==> src/rtl/multicycle_adder.sv <==
// -----------------------------------------------------------------------------
// multicycle_adder
//
// Multi-cycle ripple adder/subtractor.
// Operands are WIDTH bits wide. The adder handles CHUNK bits per clock. The
// carry between chunks is held in a register. It is the shared arithmetic unit
// of the multi-cycle datapath (ADD/ADDU/SUB/SUBU, address calculation), where
// a small adder matters more than single-cycle latency.
//
// Parameters
//   WIDTH      operand/result width; must be a multiple of CHUNK
//   CHUNK      bits added per clock (NCH = WIDTH/CHUNK clocks per operation)
//
// Ports
//   clk        rising-edge clock
//   rst_n      asynchronous active-low reset
//   start      request; accepted on an edge where start && ready
//   sub        0: a + b + carry_in, 1: a - b (carry_in ignored)
//   carry_in   carry into bit 0, add mode only
//   a, b       operands, sampled at the accept edge
//   ready      high in IDLE only
//   done       one-cycle pulse: sum and flags are valid
//   sum        result, held until the next accept
//   carry_out  carry out of the MSB (subtract: 1 = no borrow)
//   overflow   signed overflow (carry into MSB xor carry out of MSB)
//   zero       sum == 0
// -----------------------------------------------------------------------------
module multicycle_adder #(
    parameter int WIDTH = 32,
    parameter int CHUNK = 8
) (
    input  logic             clk,
    input  logic             rst_n,
    input  logic             start,
    input  logic             sub,
    input  logic             carry_in,
    input  logic [WIDTH-1:0] a,
    input  logic [WIDTH-1:0] b,
    output logic             ready,
    output logic             done,
    output logic [WIDTH-1:0] sum,
    output logic             carry_out,
    output logic             overflow,
    output logic             zero
);

    localparam int NCH  = WIDTH / CHUNK;
    localparam int IDXW = (NCH > 1) ? $clog2(NCH) : 1;
    localparam logic [IDXW-1:0] LAST_IDX = IDXW'(NCH - 1);

    typedef enum logic [1:0] {
        ST_IDLE,
        ST_RUN,
        ST_DONE
    } state_t;

    state_t            r_state;
    state_t            w_state_next;

    logic [WIDTH-1:0]  r_a;
    logic [WIDTH-1:0]  r_b_eff;      // b, or ~b in subtract mode
    logic              r_carry;      // carry between chunks
    logic [IDXW-1:0]   r_idx;        // chunk being added this cycle
    logic [WIDTH-1:0]  r_sum;
    logic              r_carry_out;
    logic              r_overflow;
    logic              r_zero;

    logic              w_accept;
    logic              w_last;
    logic [CHUNK-1:0]  w_a_chunk;
    logic [CHUNK-1:0]  w_b_chunk;
    logic [CHUNK:0]    w_chunk_res;
    logic              w_msb_cin;
    logic [WIDTH-1:0]  w_sum_next;

    assign w_accept = start && (r_state == ST_IDLE);
    assign w_last   = (r_idx == LAST_IDX);

    // One CHUNK-bit slice of the ripple adder. The operands are zero-extended
    // so that the top bit of the result is the carry out of the chunk.
    assign w_a_chunk   = r_a[r_idx*CHUNK +: CHUNK];
    assign w_b_chunk   = r_b_eff[r_idx*CHUNK +: CHUNK];
    assign w_chunk_res = {1'b0, w_a_chunk} + {1'b0, w_b_chunk} + {{CHUNK{1'b0}}, r_carry};

    // Carry into the MSB, recovered from its sum bit: s = a ^ b ^ cin.
    // This is only meaningful on the last chunk, where it feeds the overflow flag.
    assign w_msb_cin = w_chunk_res[CHUNK-1] ^ w_a_chunk[CHUNK-1] ^ w_b_chunk[CHUNK-1];

    // The result with the current chunk merged in. The zero flag is taken from
    // this value on the last chunk, so that the flag does not lag one cycle.
    always_comb begin
        // NOTE: assign every combinational output a default first, so that no path leaves it unassigned and infers a latch.
        w_sum_next = r_sum;
        w_sum_next[r_idx*CHUNK +: CHUNK] = w_chunk_res[CHUNK-1:0];
    end

    // State register.
    always_ff @(posedge clk or negedge rst_n) begin
        if (!rst_n) begin
            r_state <= ST_IDLE;
        end else begin
            // NOTE: sequential state uses non-blocking (<=), so that every flop samples pre-edge values regardless of block order.
            r_state <= w_state_next;
        end
    end

    // Next-state logic.
    always_comb begin
        w_state_next = r_state;
        case (r_state)
            ST_IDLE: if (w_accept) w_state_next = ST_RUN;
            ST_RUN:  if (w_last)   w_state_next = ST_DONE;
            ST_DONE:               w_state_next = ST_IDLE;
            default:               w_state_next = ST_IDLE;
        endcase
    end

    // Datapath registers.
    always_ff @(posedge clk or negedge rst_n) begin
        if (!rst_n) begin
            // NOTE: every register is reset, operands included, so nothing downstream can ever see X.
            r_a         <= '0;
            r_b_eff     <= '0;
            r_carry     <= 1'b0;
            r_idx       <= '0;
            r_sum       <= '0;
            r_carry_out <= 1'b0;
            r_overflow  <= 1'b0;
            r_zero      <= 1'b0;
        end else if (w_accept) begin
            // Subtraction is a + ~b + 1. The +1 enters as the initial carry.
            r_a         <= a;
            r_b_eff     <= sub ? ~b : b;
            r_carry     <= sub ? 1'b1 : carry_in;
            r_idx       <= '0;
            r_sum       <= '0;
            r_carry_out <= 1'b0;
            r_overflow  <= 1'b0;
            r_zero      <= 1'b0;
        end else if (r_state == ST_RUN) begin
            r_sum   <= w_sum_next;
            r_carry <= w_chunk_res[CHUNK];
            if (w_last) begin
                r_carry_out <= w_chunk_res[CHUNK];
                r_overflow  <= w_msb_cin ^ w_chunk_res[CHUNK];
                r_zero      <= (w_sum_next == '0);
            end else begin
                r_idx <= r_idx + IDXW'(1);
            end
        end
    end

    assign ready     = (r_state == ST_IDLE);
    assign done      = (r_state == ST_DONE);
    assign sum       = r_sum;
    assign carry_out = r_carry_out;
    assign overflow  = r_overflow;
    assign zero      = r_zero;

endmodule

==> config.mk <==
export PLATFORM = ihp-sg13g2
export DESIGN_NAME = multicycle_adder
export DESIGN_NICKNAME = d
export VERILOG_FILES = /design/src/rtl/multicycle_adder.sv
export SDC_FILE = /design/constraint.sdc
export NUM_CORES = 1
export LEC_CHECK = 0
export BUFFER_PORTS_ARGS = -buffer_cell sg13g2_buf_2
export CORE_MARGIN = 25
export CORE_UTILIZATION = 45
export DETAILED_ROUTE_END_ITERATION = 12
export PLACE_DENSITY = 0.78
export SLEW_MARGIN = 20
export SYNTH_ARGS = -nofsm -noshare
export SYNTH_HDL_FRONTEND = slang
export SYNTH_SLANG_ARGS = --single-unit
==> constraint.sdc <==
create_clock -name clk -period 2 [get_ports clk]
set_input_delay 0.2 -clock clk [delete_from_list [all_inputs] [get_ports clk]]
set_output_delay 0.2 -clock clk [all_outputs]
set_load 0.05 [all_outputs]
==> results.md, run 1 <==
- Final critical-path required period: 1880 ps
- Sequential area share after synthesis: 50.1%
- HP Class: primary input to register
- Largest net degree at the start of global routing: 17
- Placed cell count: 687
- Setup TNS: 0 ps
- Worst EP required: 2160 ps
- Vias post-DR: 4565
- Failing checks: fanout limit
- Overall Global Routing Usage: 7.11%
- Clock Latency Late Sink: 300 ps
- Initial Utilization: 46.1%
- GR Overflow Total: 0
- CTS root buffer: buf_8
- Vias in the first global route: 4738
- # setup viols final: 0
- Fin crit share: 93.9%
- Row count: 39
- Routed Antenna Nets: 0
- R2r setup slk: 120 ps
- Critical path class: register to register
- Netlist cell types: 32
- Post-DP HPWL: 17500 um
- Post-Route WL: 21500 um
- Slew headroom: 87.9%
- Area grow syn2layout: 19.1%
- H-tree levels: 4
- Fmax: 532 MHz
- DR WL/cell: 30.2 um
- Slew @ Worst Pin: 303 ps
- Avg Vias per Cell: 6.41
- Synthesis warning total: 1
- Unrepaired setup endpoints after global routing: no
- IO buf count: 105
- Clk slew on worst S/H paths: 30 ps
- GP Congestion: 0.577
- Die W: 200 um
- Layout Cells excl Fill: 712
- Outcome: finished with violations
- Num ports: 106
- Ratio of cells with drive above 1 in the final layout: 19.2%
- Tap cell instance count: 0
- Synthesized net count: 625
- # hold bufs at CTS: 0
- Max-cap violations: 0
- Hold path depth: 2
- CTS tree: built
- Most used DFF post-synth: dfrbpq_1
- First-pass GRT wire length: 32700 um
- 1st-iter DRT viols: 188
- Synthesized instance count: 556
- Core area: 22100 um2
- Nets: 775
- Final core utilization: 54.8%
- CTS Buffer Depth: 2
- Worst clock skew: 13.0 ps
- Worst path arrival time: 2040 ps
- Total CTS buffers: 17
- Die ar.: 40100 um2
- Die Y-Extent: 200 um
- Syn Area/Cell: 18.3 um2
- CTS Sinks: 104
- Final hold slack: 93.7 ps
- Critical path launch point type: register
- Final hold vios: 0
- FF-to-FF path depth: 10
- CP Capture Type: register
- Cell Area, Synth: 10200 um2
- Max-fanout violation count: 1
- Yosys reg bits: 104
- CP max FO: 5
- Initial antenna violation count: 0
- DRC Markers: 0
- Slew Limit Fails: 0
- First-pass iteration count of the detailed router: 4
- # diodes: 0
==> sequential cells by signal, summed over array words and instances (netlist names) <==
signal     cells
overflow       1
r_carry        1
r_a           32
r_state        2
r_b_eff       32
r_idx          2
carry_out      1
zero           1
sum           32
==> layout by cell type, fill, tap and decap left out, types with 3 or more instances in the layout <==
cell type	Yosys	routed
mux4_1	16	16
a21o_1	4	3
and3_1	4	4
buf_16	1	16
o21ai_1	82	82
nor4_1	5	5
nand2b_1	11	11
a21oi_1	15	14
xor2_1	7	7
or2_1	12	12
buf_8	0	3
a221oi_1	3	3
buf_2	6	112
or4_1	5	5
and2_1	10	10
a22oi_1	7	7
inv_1	8	16
or3_1	3	3
nand3_1	31	31
xnor2_1	38	38
dfrbpq_1	104	103
mux2_1	36	36
nor2b_1	6	6
nand4_1	6	6
buf_1	37	61
nor2_1	20	20
nand2_1	66	66
nor3_1	7	7
==> worst max-delay path: stages (launching register included) <==
cell,delay (ps)
dfrbpq_2,240
buf_8,120
mux4_1,290
a22oi_1,130
a21oi_2,90
o21ai_1,160
a21oi_1,180
a221oi_1,180
or4_1,190
o21ai_1,70
o21ai_1,80
==> final timing paths <==
check | startpoint | to
worst max-delay path | r_idx[0] | zero
min in group asynchronous | rst_n | r_a[26]
worst max register to register | r_idx[0] | zero
worst min-delay path | a[18] | r_a[18]
max in group asynchronous | rst_n | r_b_eff[13]
worst min register to register | r_b_eff[24] | r_b_eff[24]
==> cells in the mapped netlist (all sizes together) (3+ instances only) <==
master	n	area (um2)
mux4	16	610
buf	45	383
and3	4	50.8
nor3	7	63.5
xor2	7	102
xnor2	38	552
nand2	66	479
or2	12	109
inv	8	43.5
and2	10	90.7
mux2	36	653
nor2b	6	54.4
a21oi	16	151
a22oi	7	75.9
a221oi	3	43.5
or4	5	72.6
nand4	6	65.3
nand2b	11	99.8
nand3	31	281
o21ai	82	744
nor4	6	76.2
or3	3	38.1
a21o	4	50.8
dfrbpq	104	5090
nor2	20	145
==> cell families (layout without fill, tap and decap cells) <==
logic type,Yosys count,count (layout),share of synthesized area [%]
and+or+nand+nor,190,190,16.4
AOI/OAI and AO/OA,112,112,10.5
DFF,104,104,50.1
buffers and inverters,53,209,4.19
muxes,52,52,12.4
xor gates and xnor gates,45,45,6.42
==> routing by layer <==
metal / track usage (%) / wire (um) / vias to the layer above / share of wire, %
Metal5: 0 / 0 / - / 0
Metal4: 0.145 / 606 / 0 / 2.8
Metal3: 12.2 / 10200 / 117 / 48
Metal2: 16.5 / 10700 / 2091 / 50
Metal1: - / - / 2357 / -
==> what timing repair did <==
action / CTS / global route
gates resized for setup: 0 / 9
setup endpoints to repair: 0 / 16
setup buffers: 0 / 0
==> stage by stage <==
stage	area (um2)	setup WS, ps
2_1_floorplan	10200	209
3_3_place_gp	11300	83.7
3_5_place_dp	11300	36.7
4_1_cts	12100	11.7
5_1_grt	12100	3.15
6_report	12100	122
==> final cells by class <==
| class | count | area (um2) |
|---|---|---|
| Fill cell | 1172 | 9970 |
| Sequential cell | 104 | 5100 |
| Multi-Input combinational cell | 399 | 4660 |
| Timing Repair Buffer | 176 | 1520 |
| Clock buffer | 17 | 749 |
| Clock inverter | 8 | 43.5 |
| Inverter | 8 | 43.5 |
Power of run 1 is left out: the tool's default activity adds up to more than one toggle a clock period on the data nets, which glitch-free logic cannot reach.
==> run 2, diff against run 1 <==
--- a/config.mk
+++ b/config.mk
@@ -7,7 +7,8 @@
 export LEC_CHECK = 0
 export BUFFER_PORTS_ARGS = -buffer_cell sg13g2_buf_2
-export CORE_MARGIN = 25
+export CORE_MARGIN = 20
 export CORE_UTILIZATION = 45
 export DETAILED_ROUTE_END_ITERATION = 12
+export GPL_TIMING_DRIVEN = 0
 export PLACE_DENSITY = 0.78
 export SLEW_MARGIN = 20
==> constraint.sdc (replaced) <==
create_clock -name clk -period 2 [get_ports clk]
set_input_delay 0.2 -clock clk [delete_from_list [all_inputs] [get_ports clk]]
set_output_delay 0.2 -clock clk [all_outputs]
set_load 0.005 [all_outputs]
==> run 2 against run 1 <==
The flow still finishes with violations (fanout limit); cell area rose by 4.3%; die area fell by 9.7%; clock skew shrank 7.8 ps; register-to-register slack worse by 100 ps; via count grew 8.6%; global-route usage increased by 1.6 points; non-clock buffer count rose by 37; critical path depth unchanged; highest routed layer is now Metal5.
==> results.md, run 2 (synthesized netlist as in run 1, its figures left out) <==
- Num ports: 106 (unchanged)
- Unrepaired setup endpoints after global routing: yes
- Crit path cell chain: buf_16 -> mux4_1 -> o21ai_1 -> a21oi_1 -> or4_1 -> a22oi_1 -> nand4_1 -> nor4_2 -> nand4_1 -> o21ai_1
- GP Congestion: 0.561 (-2.8%)
- Die W: 190 um (-5.0%)
- Worst setup startpoint: r_idx[0]
- Row count: 39 (unchanged)
- Core area: 22100 um2 (unchanged)
- Slowest stage delay, CP: 290 ps (about the same)
- Slowest CP cell: mux4_1
- Vias in the first global route: 4970 (+4.9%)
- HP Class: primary input to register
- Failing checks: fanout limit
- Ratio of cells with drive above 1 in the final layout: 21.4% (+2.1 points)
- CTS Buffer Depth: 2 (unchanged)
- Largest net degree at the start of global routing: 17 (unchanged)
- Crit Reg-Reg Endpoint: zero
- Post-DP HPWL: 18300 um (+4.8%)
- Avg Vias per Cell: 6.62 (+3.2%)
- First-pass GRT wire length: 35700 um (+9.2%)
- Die ar.: 36200 um2 (-9.7%)
- Final hold slack: 88.8 ps (-4.87 ps)
- R2r setup slk: 20 ps (-100 ps)
- 1st-iter DRT viols: 264 (+40%)
- Clk slew on worst S/H paths: 30 ps (about the same)
- RR Startpoint: r_idx[0]
- Placed cell count: 708 (+3.1%)
- Worst clock skew: 5.19 ps (-7.77 ps)
- # diodes: 0 (unchanged)
- Max-fanout violation count: 1 (unchanged)
- Critical path launch point type: register
- Slew headroom: 87.9% (about the same)
- Commonest non-fill, non-tap cell in the layout: buf_2
- CTS tree: built
- Final hold vios: 0 (unchanged)
- H-tree levels: 4 (unchanged)
- Area grow syn2layout: 24.2%
- CP max FO: 8 (+3)
- Setup TNS: 0 ps (unchanged)
- GR Overflow Total: 0 (unchanged)
- First-pass iteration count of the detailed router: 4 (unchanged)
- Total CTS buffers: 17 (unchanged)
- Nets: 812 (+4.8%)
- Slew Limit Fails: 0 (unchanged)
- Final critical-path required period: 1980 ps (+104 ps)
- Fin crit share: 99.1% (+5.2 points)
- Post-Route WL: 24100 um (+12%)
- Initial Utilization: 46.1% (unchanged)
- Overall Global Routing Usage: 8.74% (+1.6 points)
- IO buf count: 104 (-0.95%)
- Clock Latency Late Sink: 300 ps (about the same)
- FF-to-FF path depth: 10 (unchanged)
- Vias post-DR: 4956 (+8.6%)
- Initial antenna violation count: 0 (unchanged)
- Slew @ Worst Pin: 304 ps (+0.954 ps)
- Worst path arrival time: 2150 ps (+110 ps)
- Most frequent cells in the layout: buf_2, dfrbpq_1, buf_1
- CP Capture Type: register
- Max-cap violations: 0 (unchanged)
- DRC Markers: 0 (unchanged)
- DR WL/cell: 32.1 um (+6.2%)
- Die Y-Extent: 190 um (-5.0%)
- Outcome: finished with violations
- Critical path endpoint: zero
- Routed Antenna Nets: 0 (unchanged)
- Final core utilization: 57.2% (+2.4 points)
- # setup viols final: 0 (unchanged)
- Fmax: 504 MHz (-5.3%)
- CTS root buffer: buf_8
- Worst EP required: 2170 ps (about the same)
- Layout Cells excl Fill: 749 (+5.2%)
- CTS Sinks: 104 (unchanged)
- Critical path class: register to register
- Tap cell instance count: 0 (unchanged)
[run 2: cell count changes in the layout (fill, tap and decap cells not counted), moves of 3 or more]
cell,delta
buf_1,+23
buf_2,+4
buf_4,+4
buf_16,+3
buf_8,+3
nor4_1,-3
nor4_2,+3
[run 2: layout make-up]
class	instances	area, um2
fill	1121	9450
sequential	104	5100
multi-input combinational	399	4700
timing repair buffer	171	1570
clock buffer	17	749
buffer	42	414
inverter	8	47.2
clock inverter	8	43.5
[run 2: worst max-delay path, delay by kind of cell, from the launching register on]
family | cells | cell delay (ps)
muxes | 1 | 290
and+or+nand+nor | 4 | 630
buffers and inverters | 1 | 90
DFF | 1 | 200
AOI/OAI and AO/OA | 4 | 640
[run 2: what timing repair did]
item,CTS,global route
setup endpoints to repair,37,11
gates cloned,0,0
hold buffers,0,0
pin swaps,10,7
setup buffers,10,9
gates resized for setup,29,13
[run 2: worst min-delay path by stage]
| stage | from | to | slack, ps | depth (start not counted) |
|---|---|---|---|---|
| 2_1_floorplan | r_b_eff[10] | r_b_eff[10] | 260 | 2 |
| 3_3_place_gp | r_b_eff[22] | r_b_eff[22] | 270 | 2 |
| 3_5_place_dp | r_b_eff[19] | r_b_eff[19] | 280 | 2 |
| 4_1_cts | a[30] | r_a[30] | 70 | 2 |
| 5_1_grt | a[30] | r_a[30] | 70 | 2 |
| 6_report | a[30] | r_a[30] | 90 | 2 |
[run 2: per-layer routing]
layer	track usage (%)	vias to the layer above	routed length (um)
Metal1	-	2432	-
Metal2	21.2	2372	12200
Metal3	14.5	150	11100
Metal4	0	2	812
Metal5	0	-	4
[run 2: through the flow]
stage / worst slack, ps / instance area, um2
after floorplan: 209 / 10200
after detailed placement: -787 / 11500
after global routing: -67.6 / 12600
after global placement: -216 / 11100
final: 17.2 / 12600
after CTS: 5.85 / 12500
Power of run 2 is left out for the same reason.
==> run 3, diff against run 2 <==
Clock period 2 ns to 2.2 ns, I/O delays scaled along.
==> run 3 against run 2 <==
The run still ends with fanout limit unresolved; clock-buffer cell count unchanged; worst hold slack better by 20 ps; die area did not move; utilization shrank 0.81 points; register-to-register slack better by 30 ps; fmax fell by 8.0%; global-route usage is 0.12 points lower; first-iteration DRC count up 4.9%; cell area down 1.4%; critical path type unchanged.
==> results.md, run 3 (synthesized netlist as in run 1, its figures left out) <==
- FF+latch area: 5100 um2 (about the same)
- Initial Utilization: 46.1% (unchanged)
- # diodes: 0 (unchanged)
- Worst setup startpoint: r_idx[1]
- H-tree levels: 4 (unchanged)
- Critical path launch point type: register
- RR Startpoint: r_idx[1]
- Fin crit share: 97.9% (-1.2 points)
- Worst path arrival time: 2320 ps (+170 ps)
- Tap cell instance count: 0 (unchanged)
- Commonest non-fill, non-tap cell in the layout: buf_2
- CTS tree: built
- Total CTS buffers: 17 (unchanged)
- Final core utilization: 56.4% (-0.81 points)
- Metal3 GRT Util: 14.4% (-0.086 points)
- Num ports: 106 (unchanged)
- Post-Route WL: 23700 um (-1.6%)
- Placed instance area: 11500 um2 (unchanged)
- Metal4 wire length: 831 um (+2.3%)
- CP Capture Type: register
- Ratio of cells with drive above 1 in the final layout: 18.7% (-2.6 points)
- Clock Latency Late Sink: 300 ps (about the same)
- HP Class: primary input to register
- Die ar.: 36200 um2 (unchanged)
- First-pass GRT wire length: 35300 um (-1.2%)
- Metal2 GRT Util: 20.7% (-0.48 points)
- # setup viols final: 0 (unchanged)
- Metal3 WL: 11100 um (about the same)
- Initial antenna violation count: 0 (unchanged)
- Die W: 190 um (unchanged)
- Final hold vios: 0 (unchanged)
- Nets: 810 (-0.25%)
- Final critical-path required period: 2150 ps (+172 ps)
- Max-fanout violation count: 1 (unchanged)
- Worst EP required: 2370 ps (+200 ps)
- GR Overflow Total: 0 (unchanged)
- Fmax: 464 MHz (-8.0%)
- Vias in the first global route: 4965 (-0.10%)
- Clk slew on worst S/H paths: 30 ps (about the same)
- Crit path top cell by count: buf_1
- Critical path class: register to register
- Crit path cell chain: buf_4 -> buf_8 -> buf_4 -> buf_8 -> buf_2 -> buf_4 -> nand3_1 -> buf_2 -> buf_1 -> buf_1 -> buf_1 -> buf_1 -> buf_1 -> buf_1 -> buf_1 -> buf_1 -> buf_1 -> buf_1 -> buf_1 -> buf_1 -> nand3_1 -> o21ai_1
- # hold bufs at CTS: 0 (unchanged)
- Core area: 22100 um2 (unchanged)
- Outcome: finished with violations
- Slew Limit Fails: 0 (unchanged)
- Largest net degree at the start of global routing: 17 (unchanged)
- 1st-iter DRT viols: 277 (+4.9%)
- First-pass iteration count of the detailed router: 5 (+1)
- Routed Antenna Nets: 0 (unchanged)
- Worst clock skew: 5.11 ps (-0.0839 ps)
- CP max FO: 8 (unchanged)
- CTS root buffer: buf_8
- Slew headroom: 86.7% (-1.2 points)
- Busiest grt layer: Metal2
- Max-cap violations: 0 (unchanged)
- Slew @ Worst Pin: 334 ps (+30.2 ps)
- Slowest CP cell: dfrbpq_2
- Vias post-DR: 4948 (-0.16%)
- Die Y-Extent: 190 um (unchanged)
- Most frequent cells in the layout: buf_2, dfrbpq_1, buf_1
- Grt Metal4 use: 0.0247% (+0.025 points)
- Area grow syn2layout: 22.4%
- Hold_sp: a[30]
- DRC Markers: 0 (unchanged)
- IO buf count: 104 (unchanged)
- Finished Cell Area: 12400 um2 (-1.4%)
- Failing checks: fanout limit
- Slowest stage delay, CP: 210 ps (-80 ps)
- Avg Vias per Cell: 6.62 (+0.11%)
- CTS Buffer Depth: 2 (unchanged)
- Row count: 39 (unchanged)
- Overall Global Routing Usage: 8.62% (-0.12 points)
- DR WL/cell: 31.7 um (-1.3%)
- Fillers: 1148 (+2.4%)
- GP Congestion: 0.561 (unchanged)
- Post-DP HPWL: 18300 um (unchanged)
- CTS Sinks: 104 (unchanged)
- Metal2 Wirelength: 11700 um (-3.3%)
- Multi-input logic area: 4660 um2 (-0.81%)
run 3: through the flow:
stage,setup slack [ps],setup TNS [ps],hold slack [ps],instances
after floorplan,409,0,262,556
after global placement,-16.1,-16.1,271,660
after detailed placement,-587,-5360,276,708
after CTS,6.71,0,85.9,734
after global routing,-69.4,-69.4,88.1,747
final,45.6,0,109,747
run 3: metal layers:
| metal | share of wire (%) | up-vias |
|---|---|---|
| Metal3 | 47 | 183 |
| Metal1 | - | 2441 |
| Metal5 | 0.025 | - |
| Metal4 | 3.5 | 2 |
| Metal2 | 50 | 2322 |
run 3: final timing paths:
path	to	slack, ps	depth (start not counted)
max	sum[24]	50	22
min	r_a[30]	110	2
max reg2reg	sum[24]	50	22
min reg2reg	r_b_eff[19]	280	2
max in group asynchronous	r_b_eff[4]	1160	5
min in group asynchronous	r_a[9]	290	2
run 3: worst max-delay path: cells and delay by family, from the launching register on:
kind,cells,cell delay (ps)
flops,1,210
buf+inv,19,1610
compound gates,1,50
simple gates,2,150
run 3: what timing repair did:
action                                 CTS  global route
setup buffers                            1            14
resized for setup                       13             6
endpoints found under the hold margin    0             0
pin swaps                                0             3
setup endpoints to repair               27             9
run 3: area by class of cell:
type	instances	share of cell area, %
sequential	104	40.9
multi-input combinational	399	37.5
timing repair buffer	167	11.7
clock buffer	17	6.02
buffer	44	3.18
clock inverter	8	0.350
inverter	8	0.350
Power of run 3 is left out for the same reason.
